[config.mk]
export PLATFORM = ihp-sg13g2
export DESIGN_NAME = prach_dec_pack
export DESIGN_NICKNAME = d
export VERILOG_FILES = /design/src/rtl/prach_dec_pack.sv
export SDC_FILE = /design/constraint.sdc
export NUM_CORES = 1
export LEC_CHECK = 0
export BUFFER_PORTS_ARGS = -buffer_cell sg13g2_buf_2
export CORE_ASPECT_RATIO = 2
export CORE_UTILIZATION = 54
export DETAILED_ROUTE_END_ITERATION = 7
export PLACE_DENSITY_LB_ADDON = 0.25
export SYNTH_ARGS = -nofsm -noshare
export SYNTH_HDL_FRONTEND = slang
export SYNTH_SLANG_ARGS = --single-unit
export TNS_END_PERCENT = 30
[constraint.sdc]
create_clock -name clk -period 1.1 [get_ports clk]
set_input_delay 0.055 -clock clk [delete_from_list [all_inputs] [get_ports clk]]
set_output_delay 0.055 -clock clk [all_outputs]
set_load 0.02 [all_outputs]
[src/rtl/prach_dec_pack.sv]
// prach_dec_pack: polyphase packer between two half-band decimator stages.
// Pairs consecutive samples of each TDM channel into even/odd phases
// (dp1 = earlier, dp2 = later). The pairing phase and the held even sample
// are kept per channel, and one global flag remembers a pending frame sync.
module prach_dec_pack #(
  parameter int NUM_CHN = 8
) (
  input  logic             clk,
  input  logic             rst_n,
  input  logic [1:0][15:0] din_dq,
  input  logic             din_dv,
  input  logic [7:0]       din_chn,
  input  logic             sync_in,
  output logic [1:0][15:0] dout_dp1,
  output logic [1:0][15:0] dout_dp2,
  output logic             dout_dv,
  output logic [7:0]       dout_chn,
  output logic             sync_out
);

  localparam int CW = (NUM_CHN > 1) ? $clog2(NUM_CHN) : 1;

  // Per-channel pairing state plus the global pending-sync flag.
  logic [NUM_CHN-1:0]       phase_q, phase_d;
  logic [NUM_CHN-1:0][31:0] hold_q, hold_d;
  logic                     sync_pend_q, sync_pend_d;

  // Registered output stage.
  logic [31:0] dp1_q, dp1_d;
  logic [31:0] dp2_q, dp2_d;
  logic        dv_q, dv_d;
  logic [7:0]  chn_q, chn_d;
  logic        sync_out_q, sync_out_d;

  logic          legal_s;
  logic [CW-1:0] idx_s;

  // Channel tags at or above NUM_CHN are dropped; the compare is done one bit
  // wider so that NUM_CHN = 256 still accepts every 8-bit tag.
  assign legal_s = din_dv && ({1'b0, din_chn} < 9'(NUM_CHN));
  assign idx_s   = din_chn[CW-1:0];

  // Next-state: sync clears all phases and takes priority over completing a
  // pair; otherwise an accepted sample either fills the hold or emits a pair.
  always_comb begin
    phase_d     = phase_q;
    hold_d      = hold_q;
    sync_pend_d = sync_pend_q;
    dp1_d       = dp1_q;
    dp2_d       = dp2_q;
    chn_d       = chn_q;
    dv_d        = 1'b0;
    sync_out_d  = 1'b0;
    if (sync_in) begin
      phase_d     = '0;
      sync_pend_d = 1'b1;
      if (legal_s) begin
        hold_d[idx_s]  = din_dq;
        phase_d[idx_s] = 1'b1;
      end else begin
        hold_d = hold_q;
      end
    end else if (legal_s) begin
      if (!phase_q[idx_s]) begin
        hold_d[idx_s]  = din_dq;
        phase_d[idx_s] = 1'b1;
      end else begin
        dp1_d          = hold_q[idx_s];
        dp2_d          = din_dq;
        chn_d          = din_chn;
        dv_d           = 1'b1;
        sync_out_d     = sync_pend_q;
        sync_pend_d    = 1'b0;
        phase_d[idx_s] = 1'b0;
      end
    end else begin
      phase_d = phase_q;
    end
  end

  // State and output registers, cleared asynchronously on reset.
  always_ff @(posedge clk or negedge rst_n) begin
    if (!rst_n) begin
      phase_q     <= '0;
      hold_q      <= '0;
      sync_pend_q <= 1'b0;
      dp1_q       <= 32'd0;
      dp2_q       <= 32'd0;
      chn_q       <= 8'd0;
      dv_q        <= 1'b0;
      sync_out_q  <= 1'b0;
    end else begin
      phase_q     <= phase_d;
      hold_q      <= hold_d;
      sync_pend_q <= sync_pend_d;
      dp1_q       <= dp1_d;
      dp2_q       <= dp2_d;
      chn_q       <= chn_d;
      dv_q        <= dv_d;
      sync_out_q  <= sync_out_d;
    end
  end

  assign dout_dp1 = dp1_q;
  assign dout_dp2 = dp2_q;
  assign dout_dv  = dv_q;
  assign dout_chn = chn_q;
  assign sync_out = sync_out_q;

endmodule

## Word level (Yosys, flattened, before mapping)

Index checks and enable logic that the tools add are counted.

- Output and inout port bits: 74
- Flip-flop bits (word level): 339
- Input port bits: 44

- Magnitude comparators: 3
- Bitwise logic cells: 4
- Mux-type cells: 26
- Equality and inequality tests: 1
- Reduce and logical (&&, ||, !) cells: 7

Operators with widths:

| kind | count |
|---|---|
| 2-to-1 mux 256 bit | 4 |
| bitwise mux 256 bit | 1 |
| binary-select mux 32 bit (select 3 bit) | 1 |
| demux 32 bit (select 3 bit) | 1 |
| 2-to-1 mux 32 bit | 2 |
| 2-to-1 mux 8 bit | 4 |
| 2-to-1 mux 1 bit | 11 |
| AND 8 bit | 1 |
| less-than comparator 8 x 4 -> 1 bit (second input constant) | 1 |
| NOT 8 bit | 1 |
| OR 8 bit | 1 |
| less-than comparator 3 x 4 -> 1 bit (second input constant) | 1 |
| AND reduction 2 bit | 2 |
| nonzero test 2 bit | 2 |
| binary-select mux 1 bit (select 3 bit) | 1 |
| demux 1 bit (select 3 bit) | 1 |
| greater-or-equal comparator 3 x 1 -> 1 bit (second input constant) | 1 |
| AND reduction 3 bit | 1 |
| logical AND 1 bit | 2 |
| inequality test 2 bit (second input constant) | 1 |
| NOT 1 bit | 1 |

## Logic depth before layout (Yosys ltp)

Gate-level depths: netlist (run 1).

- Depth in word-level cells: 9
- Depth in mapped cells: 9
- Mapped depth without buffers: 5

## Worst setup path after synthesis (run 1)

Ideal clock, no wire load.

- Path type: register to register
- From: register phase_q[6]
- To: register hold_q[83] (netlist bit)
- Cell stages (with the launch flop): 8
- Path slack: -0.069 ns
- Clock period less this slack: 1.169 ns
- Data required time: 0.978 ns
- Data arrival time: 1.046 ns
- Buffers on the path: 2
- Cells stage by stage: dfrbpq_1 -> mux2_1 -> mux4_1 -> nand2_1 -> and3_1 -> buf_4 -> buf_8 -> mux2_1

- Cells in the longest elaborated chain, start to end: 4

Ends and longest elaborated chain:

| element | RTL line | text |
|---|---|---|
| from (decl) | 24 | `logic [NUM_CHN-1:0] phase_q, phase_d;` |
| from (signal assigned) | 93 | `phase_q <= phase_d;` |
| binary-select mux 1 bit (select 3 bit) | 64 | `if (!phase_q[idx_s]) begin` |
| 2-to-1 mux 1 bit (not written as such) | 64 |  |
| inequality test 2 bit (no line) | n/a |  |
| AND reduction 2 bit (no line) | n/a |  |
| to (signal assigned) | 94 | `hold_q <= hold_d;` |
| to (decl) | 25 | `logic [NUM_CHN-1:0][31:0] hold_q, hold_d;` |

Every way passes these cells. The select of a mux whose other input is x is not followed.
A chain may end at the register's enable or synchronous reset.

## Worst setup path after layout (run 1)

- From: register phase_q[6]
- To: register dp1_q[16] (netlist: dout_dp1[16])

- Cells in the longest elaborated chain, start to end: 3

Ends and longest elaborated chain:

| element | RTL line | text |
|---|---|---|
| binary-select mux 1 bit (select 3 bit) | 64 |  |
| 2-to-1 mux 1 bit (not written as such) | 64 |  |
| AND reduction 3 bit (no line) | n/a |  |
| to (signal assigned) | 96 | `dp1_q <= dp1_d;` |
| to (decl) | 29 | `logic [31:0] dp1_q, dp1_d;` |

Every way passes these cells. The select of a mux whose other input is x is not followed.

==> reports/results.txt, run 1 <==
Status -> finished with violations
Failing checks -> setup timing
Clock transition at path regs -> 0.02 ns
CP Class -> reg2reg
Overflow after GRT -> 0
Total nets after synthesis -> 1,299
Core area -> 51,820 µm²
Drt total wl -> 61,400 µm
Crit end category -> flop
Layout Cells excl Fill -> 1,663
Total I/O pin count -> 118
FF+latch count, synth -> 339
Clock latency on the worst-skew pair -> 0.28 ns
Initial antenna violation count -> 0
Final setup vio count -> 326
Grt peak-use layer -> Metal2
Mapped Cells -> 1,255
H-tree levels -> 3
Final worst slack -> -0.2407 ns
Post-DP HPWL -> 45,070 µm
Worst EP required -> 1.25 ns
Fill count -> 2,158
Pwr dens -> 839.6 nW/µm²
Worst min path class -> in2reg
Area taken by multi-input logic gates -> 9830 µm²
Routability cong. -> 0.4864
Pin count of the biggest net entering global routing -> 9
First-pass GRT wire length -> 90,820 µm
Fmax -> 0.7459 GHz
Metal2 Use GR -> 31.05%
Die area -> 70,610 µm²
Chip Width -> 196.9 µm
Area Growth Syn to Fin -> 26.98%
Total CTS buffers -> 52
# Taps -> 0
Tot GR Track Use -> 11.45%
Row count -> 85
Cells along the critical path -> mux2_1, mux4_1, nand3_1, buf_4, buf_16, buf_16, buf_1, buf_8, nand2_1, o21ai_1
Max incr delay on CP -> 0.26 ns
CTS tree -> done
CP Buf/Inv Count -> 5
CTS Buffer Depth -> 3
Final hold vios -> 0
Reg area -> 16,610 µm²
Count of different cell masters after synthesis -> 33
Crit-path leading delay family -> buffers and inverters
Most used cell, CP -> buf_16
Max-fanout violation count -> 0
Antenna Nets Post-Route -> 0
Leakage -> 1340 nW
Global-route track usage on Metal3 -> 15.79%
Vias/cell -> 6.783
Synthesized area per cell -> 22.54 µm²
YS warnings -> 1
Crit path time final -> 1.341 ns
Nets@finish -> 1,703
Share of post-route cells with drive strength above 1 -> 27.66%
Wirelength per Cell -> 36.92 µm
Post-Place Cells -> 1,556
Worst Tran Pin Value -> 0.2945 ns
CP Max Fanout -> 8
Sum Neg Setup Slack -> -50.65 ns
Die Ht -> 358.7 µm
Residual DRC count -> 0
CP Launch Type -> flop
First drt pass iteration count -> 5
Clk root buf -> buf_16
Port bufs -> 117
Critical Path AT -> 1.49 ns
RSZ-0062 raised after global routing -> yes
Sequential area share after synthesis -> 58.70%
Starting Density -> 54.60%
Max Cap Viol -> 0
Vias in the first global route -> 11,500
CTS sink count -> 339
Final period util -> 121.9%
CP max stage cell -> mux4_1
DRT iter0 DRCs -> 617
ANT cells -> 0
Metal4 Use GR -> 0.7346%
Synth Cell Area -> 28,290 µm²
Via count -> 11,280
Relative slew margins -> 88.25%
Max-slew violations -> 0
Worst vdd ir -> 21.54 mV
Final setup skew -> 0.01016 ns
## cells in the mapped netlist
cell / number / area share [%]
nor2b_1: 41 / 1.3
a22oi_1: 49 / 1.9
nor2_1: 16 / 0.41
and3_1: 1 / 0.045
xor2_1: 1 / 0.051
buf_1: 32 / 0.82
nor3_1: 10 / 0.32
nand3_1: 9 / 0.29
inv_1: 48 / 0.92
dfrbpq_1: 339 / 59
nand2b_1: 7 / 0.22
or2_1: 2 / 0.064
nor3_2: 1 / 0.058
nor4_1: 1 / 0.038
a221oi_1: 17 / 0.87
a21o_1: 36 / 1.6
buf_16: 4 / 0.64
a21oi_1: 40 / 1.3
mux2_2: 29 / 2.0
nor2b_2: 2 / 0.090
buf_4: 30 / 1.5
nand4_1: 2 / 0.077
buf_8: 27 / 2.3
buf_2: 29 / 0.93
a21oi_2: 3 / 0.15
and2_1: 23 / 0.74
o21ai_1: 109 / 3.5
mux4_1: 18 / 2.4
nand2_1: 112 / 2.9
nand2_2: 2 / 0.077
mux2_1: 210 / 13
inv_2: 2 / 0.051
nor4_2: 3 / 0.23
## worst reg2reg max path, stage delays in order, from the launching register on
cell and delay, ns:
dfrbpq_2 0.18, mux2_1 0.13, mux4_1 0.26, nand3_1 0.08
buf_4 0.13, buf_16 0.09, buf_16 0.09, buf_1 0.09
buf_8 0.07, nand2_1 0.05, o21ai_1 0.04
## flip-flops by register name, summed over array words and instances (netlist names)
name         count
sync_out         1
dout_chn         8
dout_dp1        32
dout_dp2        32
hold_q         256
phase_q          8
dout_dv          1
sync_pend_q      1
## layer usage
metal	wire (µm)	vias up	share of wire, %
Metal5	8	-	0.013
Metal4	3218	2	5.2
Metal3	24250	363	40
Metal2	33920	5396	55
Metal1	-	5519	-
## where the power goes
part           switching, mW  internal (mW)  total [mW]
combinational          0.714          0.678        1.39
clock                   3.69           7.66        11.4
sequential             0.161           17.3        17.4
total                   4.57           25.6        30.2
## cells by family (layout without fill, tap and decap cells)
group                     count (synthesis)  in the layout  synth area share (%)
buffers and inverters                   172            580                 7.158
DFF                                     339            339                 58.70
xor gates and xnor gates                  1              1               0.05131
muxes                                   257            257                 17.94
and+or+nand+nor                         232            232                 6.850
AOI/OAI and AO/OA                       254            254                 9.300
## cell type report
cell class                 count  area share (%)
timing repair buffer         472           18.27
sequential                   339           46.24
clock buffer                  58           7.323
inverter                      50          0.8030
multi-input combinational    744           27.36
## cells in the final DEF (no fill, tap or decap), drive strengths merged, types with 18 or more instances in the layout
master / n
inv: 50
a21o: 36
a22oi: 49
mux2: 239
buf: 514
o21ai: 109
mux4: 18
nand2: 114
dfrbpq: 339
and2: 23
nor2b: 43
a21oi: 43
## metrics by stage
| stage | power, mW | area (µm²) | setup slack [ns] | util (%) | hold WS [ns] |
|---|---|---|---|---|---|
| global placement | 18.83 | 31530 | -0.3663 | 60.84 | 0.2615 |
| finish | 30.16 | 35930 | -0.2407 | 69.33 | 0.03679 |
| detailed placement | 18.87 | 31530 | -0.4063 | 60.84 | 0.2612 |
| CTS | 30.18 | 35360 | -0.2042 | 68.24 | 0.00004949 |
| floorplan | 18.26 | 28370 | -0.06493 | - | 0.1520 |
| global route | 30.74 | 35930 | -0.3118 | 69.33 | 0.0006369 |
## path summary, 6_finish.rpt
path | from | cells after the start | slack, ns | endpoint
min reg2reg | sync_pend_q | 1 | 0.27 | sync_out
max reg2reg | phase_q[6] | 10 | -0.24 | dout_dp1[16]
min in group asynchronous | rst_n | 2 | 0.14 | dout_dp1[27]
max in group asynchronous | rst_n | 4 | 0.53 | hold_q[15]
max | phase_q[6] | 10 | -0.24 | dout_dp1[16]
min | din_dq[28] | 2 | 0.04 | hold_q[220]
## repair_timing
action	CTS	global route
setup buffers	15	20
setup endpoints to repair	301	331
hold endpoints to repair	14	12
resized for setup	97	36
hold buffers	9	7
pin swaps	22	20
Power figures use the tool's default switching activity.
==> run 2, diff against run 1 <==
--- a/config.mk
+++ b/config.mk
@@ -6,7 +6,6 @@
 export NUM_CORES = 1
 export LEC_CHECK = 0
 export BUFFER_PORTS_ARGS = -buffer_cell sg13g2_buf_2
-export CORE_ASPECT_RATIO = 2
 export CORE_UTILIZATION = 54
 export DETAILED_ROUTE_END_ITERATION = 7
 export PLACE_DENSITY_LB_ADDON = 0.25
==> run 2 against run 1 <==
The flow still finishes with violations (setup timing). Hold slack better by 0.068 ns. Cell count fell by 0.54%. Routed wire length is 4.0% lower. Cell area up 0.99%. Clock power down 6%. Maximum frequency rose by 6.1%. Worst setup slack gained 0.077 ns. Highest routed layer unchanged.
==> reports/results.txt, run 2 (synthesized netlist as in run 1, its figures left out) <==
Status -> finished with violations
Failing checks -> setup timing
Chip Width -> 263.9 µm
Nets@finish -> 1,694
Worst Tran Pin Value -> 0.2569 ns
Power share of the sequential group -> 59.0%
Post-DP HPWL -> 42,790 µm
Vias in the first global route -> 11,680
Residual DRC count -> 0
Starting Density -> 54.60%
Drt total wl -> 58,930 µm
Worst EP required -> 1.30 ns
Worst min path class -> in2async
Core area -> 51,820 µm²
CTS tree -> done
CP Class -> reg2reg
Pin count of the biggest net entering global routing -> 9
Final hold vios -> 0
CTS sink count -> 339
Internal cell power -> 24.99 mW
DRT iter0 DRCs -> 495
Overflow after GRT -> 0
Row count -> 60
Max reg flops -> 256
Port bufs -> 117
Most common cell after layout, fill and taps aside -> dfrbpq_1
Fill count -> 2,098
Area Growth Syn to Fin -> 28.24%
Total I/O pin count -> 118
Final worst slack -> -0.1640 ns
CP Max Fanout -> 8
Die Ht -> 263.9 µm
ANT cells -> 0
Max Cap Viol -> 0
Vias/cell -> 6.537
H-tree levels -> 3
Tot GR Track Use -> 10.84%
Comb power frac -> 4.8%
Clock Power Share -> 36.2%
Register with the most flip-flops -> hold_q
Switching Share -> 15.29%
Via count -> 10,810
NetSw -> 4.510 mW
Total Power -> 29.51 mW
Final setup vio count -> 303
Design Area, Final -> 36,280 µm²
Die area -> 69,640 µm²
Max-slew violations -> 0
Final period util -> 114.9%
First-pass GRT wire length -> 87,860 µm
Crit end category -> flop
Worst vdd ir -> 10.86 mV
Initial antenna violation count -> 0
Pwr dens -> 813.3 nW/µm²
Max-fanout violation count -> 0
Relative slew margins -> 89.76%
Critical Path AT -> 1.46 ns
Crit path time final -> 1.264 ns
Placed Area -> 31,400 µm²
Wirelength per Cell -> 35.63 µm
CP Launch Type -> flop
Most frequent cells in the layout -> dfrbpq_1 (336), mux2_1 (210), buf_2 (181)
Clk root buf -> buf_8
CTS Buffer Depth -> 3
Clock transition at path regs -> 0.03 ns
Pre-CTS setup slack -> -0.2653 ns
Final setup skew -> 0.009672 ns
Share of post-route cells with drive strength above 1 -> 28.72%
Routability cong. -> 0.4781
Antenna Nets Post-Route -> 0
Clock latency on the worst-skew pair -> 0.32 ns
Fmax -> 0.7912 GHz
Total CTS buffers -> 52
Leakage -> 1336 nW
# Taps -> 0
First drt pass iteration count -> 4
RSZ-0062 raised after global routing -> yes
run 2: cell count changes in the layout (fill, tap and decap cells not counted), moves of 11 or more:
cell,before,now
buf_1,137,126
buf_2,197,181
dlygate4sd3_1,16,35
nand2_1,90,72
nand2_2,24,42
nor2b_1,41,27
nor2b_2,2,16
run 2: power by group through the flow:
stage	Combinational [mW]	Clock, mW	Sequential [mW]
detailed placement	1.30	0	17.5
global placement	1.27	0	17.5
CTS	1.39	10.7	17.4
floorplan	0.769	0	17.5
global route	1.52	11.1	17.4
finish	1.41	10.7	17.4
run 2: timing repair:
item	4_1_cts	5_1_grt
setup buffers	9	11
resized for setup	110	68
hold buffers	34	1
hold endpoints to repair	234	1
pin swaps	31	4
endpoints found under the setup margin	304	304
run 2: metal layers:
metal,vias to the layer above,wire length (µm),GRT usage (%)
Metal3,179,26810,17.88
Metal4,4,1403,0.1672
Metal5,-,64,0
Metal2,5148,30650,26.07
Metal1,5482,-,-
run 2: worst paths after layout:
check / start / endpoint / slack, ns / cells after the start
worst max-delay path: phase_q[1] / hold_q[124] / -0.16 / 8
worst min-delay path: rst_n / hold_q[70] / 0.10 / 2
worst max register to register: phase_q[1] / hold_q[124] / -0.16 / 8
worst min register to register: dout_chn[7] / dout_chn[7] / 0.27 / 1
max in group asynchronous: rst_n / hold_q[144] / 0.41 / 5
min in group clk: din_chn[4] / phase_q[3] / 0.17 / 7
run 2: layout make-up:
| class | instances | area [µm²] | share of cell area [%] |
|---|---|---|---|
| multi-input cells | 744 | 9943 | 27.41 |
| inverters | 50 | 288.5 | 0.7952 |
| clock buffers | 58 | 2435 | 6.711 |
| flip-flops and latches | 339 | 16610 | 45.79 |
| repair buffers | 463 | 7002 | 19.30 |
run 2: worst max-delay path, cell delays in order, from the launching register on:
cell and delay [ns]:
dfrbpq_2 0.19, mux2_1 0.13, a22oi_1 0.15, a21oi_2 0.11, buf_2 0.10, nor2b_2 0.06, buf_8 0.12, buf_8 0.10
mux2_2 0.18
run 2: per-stage QoR:
stage	TNS [ns]	utilization [%]	hold WS (ns)	instances
floorplan	-5.787	-	0.1520	1255
global placement	-52.68	60.59	0.2627	1540
detailed placement	-58.68	60.60	0.2639	1541
CTS	-28.23	68.58	0.001597	1642
global route	-49.74	70.01	0.08569	1654
finish	-31.87	70.01	0.1045	1654
